`config.mk`:
```
export PLATFORM = asap7
export DESIGN_NAME = audio_dma
export DESIGN_NICKNAME = d
export VERILOG_FILES = /design/src/rtl/audio_pkg.sv /design/src/rtl/audio_sample_fifo.sv /design/src/rtl/audio_dma.sv
export SDC_FILE = /design/constraint.sdc
export NUM_CORES = 1
export LEC_CHECK = 0
export BUFFER_PORTS_ARGS = -buffer_cell BUFx2_ASAP7_75t_R
export CORE_MARGIN = 0.75
export CORE_UTILIZATION = 36
export CORNER = BC
export DETAILED_ROUTE_END_ITERATION = 8
export GPL_TIMING_DRIVEN = 0
export PLACE_DENSITY = 0.64
export SYNTH_ARGS = -nofsm -noshare
export SYNTH_HDL_FRONTEND = slang
export SYNTH_SLANG_ARGS = --single-unit
```
`constraint.sdc`:
```
# times in ps, capacitances in fF
create_clock -name clk_i -period 399 [get_ports clk_i]
set_clock_uncertainty 10 [all_clocks]
set_input_delay 19.95 -clock clk_i [delete_from_list [all_inputs] [get_ports clk_i]]
set_output_delay 19.95 -clock clk_i [all_outputs]
set_load 2 [all_outputs]
```
`src/rtl/audio_pkg.sv`:
```
// +--------------------------------------------------------------------+
// | audio_pkg: shared types and constants for the audio DMA block.     |
// | Revision: 1.0                                                      |
// +--------------------------------------------------------------------+
`default_nettype none

package audio_pkg;

  localparam int unsigned AUDIO_WORD_BYTES = 4;
  localparam int unsigned AUDIO_HALF_W     = 16;

  typedef enum logic [2:0] {
    ST_IDLE      = 3'd0,
    ST_REQ       = 3'd1,
    ST_WAIT      = 3'd2,
    ST_UNPACK_LO = 3'd3,
    ST_UNPACK_HI = 3'd4,
    ST_DRAIN     = 3'd5
  } dma_state_e;

endpackage

`default_nettype wire

```
`src/rtl/audio_sample_fifo.sv`:
```
// +--------------------------------------------------------------------+
// | audio_sample_fifo: show-ahead synchronous sample FIFO with flush.  |
// | Revision: 1.0                                                      |
// +--------------------------------------------------------------------+
`default_nettype none

module audio_sample_fifo
  import audio_pkg::*;
#(
  parameter int unsigned WIDTH = 16,
  parameter int unsigned DEPTH = 8
) (
  input  logic                     clk_i,
  input  logic                     rst_ni,
  input  logic                     flush_i,
  input  logic                     push_i,
  input  logic [WIDTH-1:0]         data_i,
  input  logic                     pop_i,
  output logic [WIDTH-1:0]         data_o,
  output logic                     full_o,
  output logic                     empty_o,
  output logic [$clog2(DEPTH):0]   count_o
);

  localparam int unsigned PTR_W = $clog2(DEPTH);
  localparam int unsigned CNT_W = PTR_W + 1;

  logic [WIDTH-1:0] mem_q [DEPTH];
  logic [PTR_W-1:0] wr_ptr_q, rd_ptr_q;
  logic [CNT_W-1:0] count_q;
  logic             push_ok, pop_ok;

  assign empty_o = (count_q == '0);
  assign full_o  = (count_q == CNT_W'(DEPTH));
  assign count_o = count_q;
  // Head is gated so the output reads as zero whenever nothing is stored.
  assign data_o  = empty_o ? '0 : mem_q[rd_ptr_q];

  assign pop_ok  = pop_i && !empty_o;
  assign push_ok = push_i && (!full_o || pop_i);

  always_ff @(posedge clk_i or negedge rst_ni) begin
    if (!rst_ni) begin
      wr_ptr_q <= '0;
      rd_ptr_q <= '0;
      count_q  <= '0;
    end else if (flush_i) begin
      wr_ptr_q <= '0;
      rd_ptr_q <= '0;
      count_q  <= '0;
    end else begin
      if (push_ok) wr_ptr_q <= wr_ptr_q + PTR_W'(1);
      if (pop_ok)  rd_ptr_q <= rd_ptr_q + PTR_W'(1);
      if (push_ok && !pop_ok)      count_q <= count_q + CNT_W'(1);
      else if (pop_ok && !push_ok) count_q <= count_q - CNT_W'(1);
    end
  end

  always_ff @(posedge clk_i) begin
    if (push_ok && !flush_i) mem_q[wr_ptr_q] <= data_i;
  end

endmodule

`default_nettype wire

```
`src/rtl/audio_dma.sv`:
```
// +--------------------------------------------------------------------+
// | audio_dma: fetches 32-bit words and streams two samples per word.  |
// | Revision: 1.0                                                      |
// +--------------------------------------------------------------------+
`default_nettype none

module audio_dma
  import audio_pkg::*;
#(
  parameter int unsigned SAMPLE_W   = 16,
  parameter int unsigned FIFO_DEPTH = 8
) (
  input  logic                clk_i,
  input  logic                rst_ni,
  input  logic                start_i,
  input  logic                stop_i,
  input  logic                loop_i,
  input  logic [31:0]         base_addr_i,
  input  logic [15:0]         len_words_i,
  output logic                mem_req_o,
  output logic [31:0]         mem_addr_o,
  input  logic                mem_gnt_i,
  input  logic                mem_rvalid_i,
  input  logic [31:0]         mem_rdata_i,
  output logic [SAMPLE_W-1:0] sample_o,
  output logic                sample_valid_o,
  input  logic                sample_ready_i,
  output logic                busy_o,
  output logic                done_o,
  output logic                irq_o,
  input  logic                irq_clr_i
);

  localparam int unsigned CNT_W = $clog2(FIFO_DEPTH) + 1;

  dma_state_e    state_q, state_d;
  logic [31:0]   addr_q, addr_d, base_q, base_d, hold_q, hold_d;
  logic [15:0]   len_q, len_d, wcnt_q, wcnt_d, wcnt_inc;
  logic          loop_q, loop_d, abort_q, abort_d;
  logic          done_q, done_d, irq_q, irq_d, irq_set;

  logic                fifo_push, fifo_flush, fifo_full, fifo_empty;
  logic [SAMPLE_W-1:0] fifo_wdata;
  logic [CNT_W-1:0]    fifo_count, free_cnt;
  logic                room_ok;

  // Both samples of a word are pushed only after the grant, so two free
  // slots at request time guarantee the unpack states never stall.
  assign free_cnt   = CNT_W'(FIFO_DEPTH) - fifo_count;
  assign room_ok    = !fifo_full && (free_cnt >= CNT_W'(2));
  assign mem_req_o  = (state_q == ST_REQ) && room_ok;
  assign mem_addr_o = addr_q;
  assign busy_o     = (state_q != ST_IDLE);
  assign done_o     = done_q;
  assign irq_o      = irq_q;
  assign sample_valid_o = !fifo_empty;
  assign wcnt_inc   = wcnt_q + 16'd1;

  always_comb begin
    state_d    = state_q;
    addr_d     = addr_q;
    base_d     = base_q;
    len_d      = len_q;
    wcnt_d     = wcnt_q;
    loop_d     = loop_q;
    abort_d    = abort_q;
    hold_d     = hold_q;
    done_d     = 1'b0;
    irq_set    = 1'b0;
    fifo_push  = 1'b0;
    fifo_flush = 1'b0;
    fifo_wdata = hold_q[SAMPLE_W-1:0];

    unique case (state_q)
      ST_IDLE: begin
        abort_d = 1'b0;
        if (start_i) begin
          if (len_words_i != 16'd0) begin
            base_d  = base_addr_i;
            addr_d  = base_addr_i;
            len_d   = len_words_i;
            loop_d  = loop_i;
            wcnt_d  = 16'd0;
            state_d = ST_REQ;
          end else begin
            done_d = 1'b1;
          end
        end
      end
      ST_REQ: begin
        if (mem_req_o && mem_gnt_i) begin
          // A stop racing the grant still has to retire the accepted read.
          abort_d = stop_i;
          state_d = ST_WAIT;
        end else if (stop_i) begin
          fifo_flush = 1'b1;
          state_d    = ST_IDLE;
        end
      end
      ST_WAIT: begin
        if (mem_rvalid_i) begin
          if (abort_q || stop_i) begin
            abort_d    = 1'b0;
            fifo_flush = 1'b1;
            state_d    = ST_IDLE;
          end else begin
            hold_d  = mem_rdata_i;
            state_d = ST_UNPACK_LO;
          end
        end else if (stop_i) begin
          abort_d = 1'b1;
        end
      end
      ST_UNPACK_LO: begin
        if (stop_i) begin
          fifo_flush = 1'b1;
          state_d    = ST_IDLE;
        end else begin
          fifo_push = 1'b1;
          state_d   = ST_UNPACK_HI;
        end
      end
      ST_UNPACK_HI: begin
        if (stop_i) begin
          fifo_flush = 1'b1;
          state_d    = ST_IDLE;
        end else begin
          fifo_push  = 1'b1;
          fifo_wdata = hold_q[AUDIO_HALF_W +: SAMPLE_W];
          addr_d     = addr_q + 32'(AUDIO_WORD_BYTES);
          wcnt_d     = wcnt_inc;
          if (wcnt_inc < len_q) begin
            state_d = ST_REQ;
          end else if (loop_q) begin
            addr_d  = base_q;
            wcnt_d  = 16'd0;
            irq_set = 1'b1;
            state_d = ST_REQ;
          end else begin
            state_d = ST_DRAIN;
          end
        end
      end
      ST_DRAIN: begin
        if (stop_i) begin
          fifo_flush = 1'b1;
          state_d    = ST_IDLE;
        end else if (fifo_empty) begin
          done_d  = 1'b1;
          irq_set = 1'b1;
          state_d = ST_IDLE;
        end
      end
      default: begin
        state_d = ST_IDLE;
      end
    endcase

    irq_d = irq_set ? 1'b1 : (irq_clr_i ? 1'b0 : irq_q);
  end

  always_ff @(posedge clk_i or negedge rst_ni) begin
    if (!rst_ni) begin
      state_q <= ST_IDLE;
      addr_q  <= '0;
      base_q  <= '0;
      len_q   <= '0;
      wcnt_q  <= '0;
      loop_q  <= 1'b0;
      abort_q <= 1'b0;
      hold_q  <= '0;
      done_q  <= 1'b0;
      irq_q   <= 1'b0;
    end else begin
      state_q <= state_d;
      addr_q  <= addr_d;
      base_q  <= base_d;
      len_q   <= len_d;
      wcnt_q  <= wcnt_d;
      loop_q  <= loop_d;
      abort_q <= abort_d;
      hold_q  <= hold_d;
      done_q  <= done_d;
      irq_q   <= irq_d;
    end
  end

  audio_sample_fifo #(
    .WIDTH (SAMPLE_W),
    .DEPTH (FIFO_DEPTH)
  ) u_fifo (
    .clk_i   (clk_i),
    .rst_ni  (rst_ni),
    .flush_i (fifo_flush),
    .push_i  (fifo_push),
    .data_i  (fifo_wdata),
    .pop_i   (sample_ready_i),
    .data_o  (sample_o),
    .full_o  (fifo_full),
    .empty_o (fifo_empty),
    .count_o (fifo_count)
  );

endmodule

`default_nettype wire
```
==> out/qor.yml, run 1 <==
outcome: "complete, no violations"
synth_area_sq_um: 219.9
ys_async_sr_fraction_pct: 53.11
ys_warn_count: 1
clock-sinks: 273
synth-simple-area-share_pct: 23.06
tightest_slew_ps: 176.0
rsz0062_at_grt: "false"
post_drt_via_cell_ratio: 7.130
yosysMostFrequentCell: "AO21x1"
areaGrowthSynthToFinish_pct: 26.64
criticalPathCategory: "reg -> reg"
arrival_ps: 435
synthFlopType: "DFFASRHQNx1"
path_cells: "BUFx3 > OR4x2 > OR3x2 > OR4x1 > AO32x1 > OA21x2 > AOI21x1 > NOR2x2 > BUFx2 > OA21x2 > OAI21x1 > BUFx2"
crit_path_top_delay_cell: "DFFASRHQNx1"
gp_congestion: 0.5893
wire_per_inst_um: 2.247
drtIter0Drc: 322
diodes: 0
grt_pass1_wl_um: 8847
synth.area.top_cells: "DFFASRHQNx1 25%, DFFHQNx1 17%, AO21x1 9.7%"
drive_gt1_share_pct: 37.62
path_max_fanout: 10
syn-instance-count: 1670
finalWirelength_um: 5772
hold_class: "in -> reg"
end_kind: "register"
cts_buffers: 17
synth_compound_area_share_pct: 25.17
vias: 18320
synth_comb_area_leader: "compound AO/OA/AOI/OAI gates"
drc: 0
crit_family: "simple AND/OR/NAND/NOR gates"
synth-adder-area-share_pct: 0.2454
maxSlewHeadroom_pct: 45.00
fin_crit_ps: 392.1
ios: 142
cts-root-buf: "BUFx8"
final-max-slew-violation-count: 0
grt_pass1_vias: 16910
ant_nets: 0
fmax_mhz: 2551
worst_slack_ps: 6.946
clk_pin_slew_ps: 20
gr-total-overflow: 0
maxCapViolations: 0
finalSetupViolations: 0
leakage_nw: 156.1
cts_tree: "done"
gr-usage-all-layers_pct: 10.02
pwr_density_cell_mw_per_mm2: 20600
cts_max_level: 1
fp-row-count: 91
dp_slack_ps: 23.52
finalNetCount: 2467
path_buf_inv: 3
ys_top_cells_by_count: "245 x AO21x1, 209 x NOR2x1, 153 x INVx1"
period_share_pct: 98.26
clk_path_buf_depth: 3
ys_seq_area_share_pct: 41.98
synth_area_per_cell_sq_um: 0.1317
required_ps: 442
fin_tns_setup_ps: 0
hold_viol_final: 0
hpwl_um: 4056
die_area_sq_um: 687.1
crit_path_start_kind: "register"
synth_seq_cells: 273
fp.dieW_um: 26.21
synth_xor_area_share_pct: 2.626
ys_types: 43
slowest_delay_ps: 42
cts_resized: 0
die_h_um: 26.21
core_area_sq_um: 606.3
port_buffers: 141
start_util_pct: 36.26
clk_latency_ps: 68
synth_top_cell_area_share_pct: 25.00
peakVddDrop_mv: 6.285
drt_pre_antenna_iters: 4
yosysTopAreaCell: "DFFASRHQNx1"
grt_max_degree: 51
-- path summary, 6_finish.rpt --
path | startpoint | end | slack (ps) | cells after the start
setup / recovery | wcnt_q[1] | mem_addr_o[23] | 7 | 12
hold / removal | base_addr_i[15] | base_q[15] | 2 | 6
setup reg to reg | wcnt_q[1] | mem_addr_o[23] | 7 | 12
hold reg to reg | u_fifo.mem_q[7][10] | u_fifo.mem_q[7][10] | 35 | 2
max in group asynchronous | rst_ni | wcnt_q[3] | 306 | 6
min in group asynchronous | rst_ni | mem_addr_o[12] | 9 | 7
-- layout make-up --
cell class | count | area, sq um
fill | 2918 | 327.9
multi-input combinational | 1129 | 112.4
sequential | 273 | 92.29
timing repair buffer | 543 | 40.12
buffer | 114 | 8.471
inverter | 153 | 6.692
clock buffer | 27 | 6.474
tie | 145 | 6.342
tap | 182 | 5.307
clock inverter | 3 | 0.3645
-- stage by stage --
step / utilization [%] / hold slack [ps] / instances / power [mW] / cell area (sq um)
after floorplan: - / -6.954 / 1814 / 4.088 / 226.2
after global placement: 39.87 / 25.08 / 2137 / 4.564 / 241.8
after detailed placement: 39.98 / 25.03 / 2139 / 4.588 / 242.4
after CTS: 45.89 / 0.02409 / 2567 / 5.716 / 278.3
after global routing: 45.92 / 1.033 / 2569 / 5.916 / 278.4
final: 45.92 / 1.596 / 2569 / 5.736 / 278.4
-- timing repair --
item / CTS / global route
setup endpoints to repair: 0 / 1
setup buffers: 0 / 2
hold endpoints to repair: 173 / 0
hold buffers: 398 / 0
-- metal layers --
layer  GRT usage (%)  up-vias  wire length [um]
M1                 -     6946                 -
M2             24.14    10090              2185
M3             21.16     1137              2904
M4             1.548      141               545
M5             1.665        2               136
M6                 0        0                 0
M7                 0        -                 0
-- state kept, by name, indices dropped and copies added, names as in the netlist --
signal,flops
u_fifo.mem_q,128
hold_q,32
abort_q,1
wcnt_q,16
u_fifo.rd_ptr_q,3
irq_o,1
len_q,16
state_q,3
mem_addr_o,32
u_fifo.count_o,4
base_q,32
done_o,1
u_fifo.wr_ptr_q,3
loop_q,1
-- logic make-up (layout without fill, tap and decap cells) --
logic type,after synthesis,count (layout)
adder cells (fa/ha/maj),3,3
XOR/XNOR,36,36
other,1,145
AO/OA/AOI/OAI,519,519
buffers and inverters,267,840
flip-flops,273,273
AND/OR/NAND/NOR,571,571
-- worst register-to-register path, delay by kind of cell, from the launching register on --
family	cells	stage delay [ps]
simple gates	4	147
compound gates	5	109
buf+inv	3	69
flops	1	42
-- cell usage in the layout (no fill, tap or decap), types with 2 or more instances in the layout --
cell type	instances
OAI21x1	48
OA31x2	3
AND4x1	13
DFFHQNx1	128
AND2x2	40
OR4x1	17
AOI21x1	39
AO22x1	9
AOI22x1	19
OR5x1	3
AO32x1	25
INVx1	153
BUFx8	3
TIEHIx1	145
AO21x1	245
OR2x2	13
OA211x2	69
BUFx16f	16
FAx1	2
NOR2x1	209
NAND2x1	124
BUFx12	2
OAI22x1	2
BUFx2	651
AND5x1	2
DFFASRHQNx1	145
AND3x1	68
AOI221x1	12
OR3x1	78
BUFx3	9
INVx8	2
XNOR2x2	33
OA21x2	41
XOR2x2	3
-- where the power goes --
group | switching [mW] | internal [mW]
sequential | 0.362 | 1.61
combinational | 1.45 | 1.48
clock | 0.386 | 0.454
total | 2.19 | 3.54
No activity file was read; power rests on OpenSTA's default activity.
==> run 2, diff against run 1 <==
- GPL_ROUTABILITY_DRIVEN: unset -> 0
- PLACE_DENSITY: 0.64 -> unset
- PLACE_DENSITY_LB_ADDON: unset -> 0.2
- SYNTH_HIERARCHICAL: unset -> 1
- SYNTH_MINIMUM_KEEP_SIZE: unset -> 0
==> run 2 against run 1 <==
Effect of this change: clock power is essentially flat; utilization down 0.62 points; largest power group unchanged; synthesized cell count up 4.5%; die area rose by 3.7%; flip-flop and latch count did not move; non-clock buffer count up 16.
==> out/qor.yml, run 2 <==
hold_start: "mem_rdata_i[5]"
final_cells: 2661
clk_path_buf_depth: 3
ios: 142
cts_tree: "done"
synth_top_cell_area_share_pct: 24.05
finalNetCount: 2507
ys_seq_area_share_pct: 40.38
cts_buffers: 17
hold_class: "in -> reg"
regMostFlops: "u_fifo/mem_q"
synth_seq_cells: 273
diodes: 0
ys_top_cells_by_count: "213 x INVx1, 145 x DFFASRHQNx1, 142 x AO21x1"
fin_area_sq_um: 286.2
vias: 19170
maxCapViolations: 0
mostFrequentLayoutCell: "BUFx2"
fmax_mhz: 2607
final_util_pct: 45.30
worst_slack_ps: 15.41
crit_path_start_kind: "register"
fin_crit_ps: 383.6
die_area_sq_um: 712.8
period_share_pct: 96.14
dpl_cell_area_sq_um: 252.5
maxSlewHeadroom_pct: 46.90
synth.area.top_cells: "DFFASRHQNx1 24%, DFFHQNx1 16%, AND4x1 5.9%"
drive_gt1_share_pct: 42.59
port_buffers: 140
required_ps: 441
yosysMostFrequentCell: "INVx1"
ant_nets: 0
peakVddDrop_mv: 5.820
syn-instance-count: 1745
hold_ws_ps: 0.2518
critPathLaunch: "wcnt_q[0]"
fp-row-count: 93
leakage_nw: 164.3
synthFlopType: "DFFASRHQNx1"
cts-root-buf: "BUFx8"
die_h_um: 26.70
cts_max_level: 1
clk_pin_slew_ps: 21
hpwl_um: 4407
clock-sinks: 273
drt_pre_antenna_iters: 4
fp.dieW_um: 26.70
design_power_total_mw: 5.900
end_kind: "register"
criticalPathCategory: "reg -> reg"
drtIter0Drc: 442
crit_path_top_delay_cell: "DFFASRHQNx1"
hold_viol_final: 0
dpl.cell_count: 2263
grt_pass1_wl_um: 9506
core_area_sq_um: 631.9
start_util_pct: 36.18
gr-total-overflow: 0
dp_slack_ps: 18.32
path_common_cell: "BUFx2"
grt_max_degree: 55
path_cells: "BUFx2 > OR4x1 > BUFx2 > NOR3x2 > NAND2x2 > AO221x1 > AO221x1 > AOI221x1 > OA31x2 > BUFx3 > BUFx4f > AO222x2 > BUFx2"
tightest_slew_ps: 169.9
synth_area_per_cell_sq_um: 0.1310
outcome: "complete, no violations"
clk_latency_ps: 69
post_drt_via_cell_ratio: 7.203
areaGrowthSynthToFinish_pct: 25.23
grt_pass1_vias: 17570
largest_reg_flops: 128
finalWirelength_um: 6265
fin_tns_setup_ps: 0
ys_async_sr_fraction_pct: 53.11
r2r-start: "wcnt_q[0]"
pwr_density_cell_mw_per_mm2: 20610
gr-usage-all-layers_pct: 10.46
slowest_delay_ps: 40
drc: 0
synth_area_sq_um: 228.6
path_max_fanout: 10
finalSetupViolations: 0
ys_types: 50
arrival_ps: 425
rsz0062_at_grt: "false"
final-max-slew-violation-count: 0
ys_warn_count: 33
final_cell_mix: "640 x BUFx2, 213 x INVx1, 145 x DFFASRHQNx1, 145 x TIEHIx1, 142 x AO21x1"
yosysTopAreaCell: "DFFASRHQNx1"
wire_per_inst_um: 2.354
run 2: changes by cell type in the layout (fill, tap and decap cells not counted), sizes merged, moves of 23 or more:
cell / before / now
OAI22: 2 / 31
AND4: 13 / 133
NAND2: 124 / 100
OR2: 13 / 40
INV: 156 / 219
OA21: 41 / 18
NOR2: 210 / 90
OAI21: 48 / 24
run 2: path summary, 6_finish.rpt:
check / depth (start not counted) / slack [ps] / endpoint
worst max register to register: 13 / 15 / irq_o
worst min-delay path: 6 / 0.3 / hold_q[5]
max in group asynchronous: 8 / 290 / hold_q[3]
min in group asynchronous: 7 / 8 / len_q[8]
worst max-delay path: 13 / 15 / irq_o
worst min register to register: 1 / 32 / mem_addr_o[1]
run 2: layer usage:
metal  global-route usage, %  wire [um]
M2                     25.07       2456
M3                     22.21       3157
M4                     2.143        546
M5                     1.212        105
M6                         0          0
M7                         0          0
run 2: critical path: cells and delay by family (launching register included):
kind / cells / cell delay [ps]
AO/OA/AOI/OAI: 5 / 130
AND/OR/NAND/NOR: 3 / 70
buffers and inverters: 5 / 108
flip-flops: 1 / 40
run 2: timing repair:
action                     in CTS  in global routing
hold endpoints to repair      190                  0
hold buffers                  367                  0
setup endpoints to repair       0                  1
setup buffers                   0                  2
gates resized for setup         0                  1
run 2: kinds of logic (layout without fill, tap and decap cells):
| group | Yosys count | in the layout | synth area share (%) |
|---|---|---|---|
| AND/OR/NAND/NOR | 564 | 564 | 23.66 |
| AO/OA/AOI/OAI | 494 | 494 | 23.66 |
| buffers and inverters | 376 | 916 | 9.746 |
| flip-flops | 273 | 273 | 40.38 |
| XOR/XNOR | 35 | 35 | 2.468 |
| other | 2 | 145 | 0.03827 |
| adder cells (fa/ha/maj) | 1 | 1 | 0.05741 |
run 2: layout make-up:
| type | instances | area, sq um |
|---|---|---|
| fillers | 3209 | 345.6 |
| multi-input cells | 1094 | 114.0 |
| flip-flops and latches | 273 | 92.29 |
| repair buffers | 511 | 37.79 |
| plain buffers | 162 | 12.90 |
| inverters | 214 | 9.375 |
| well taps | 233 | 6.794 |
| tie cells | 145 | 6.342 |
| clock buffers | 24 | 6.313 |
| clock inverters | 5 | 0.4520 |
run 2: where the power goes:
group / switching [mW] / internal [mW]
Combinational: 1.59 / 1.57
Sequential: 0.306 / 1.59
Clock: 0.392 / 0.450
Total: 2.29 / 3.61
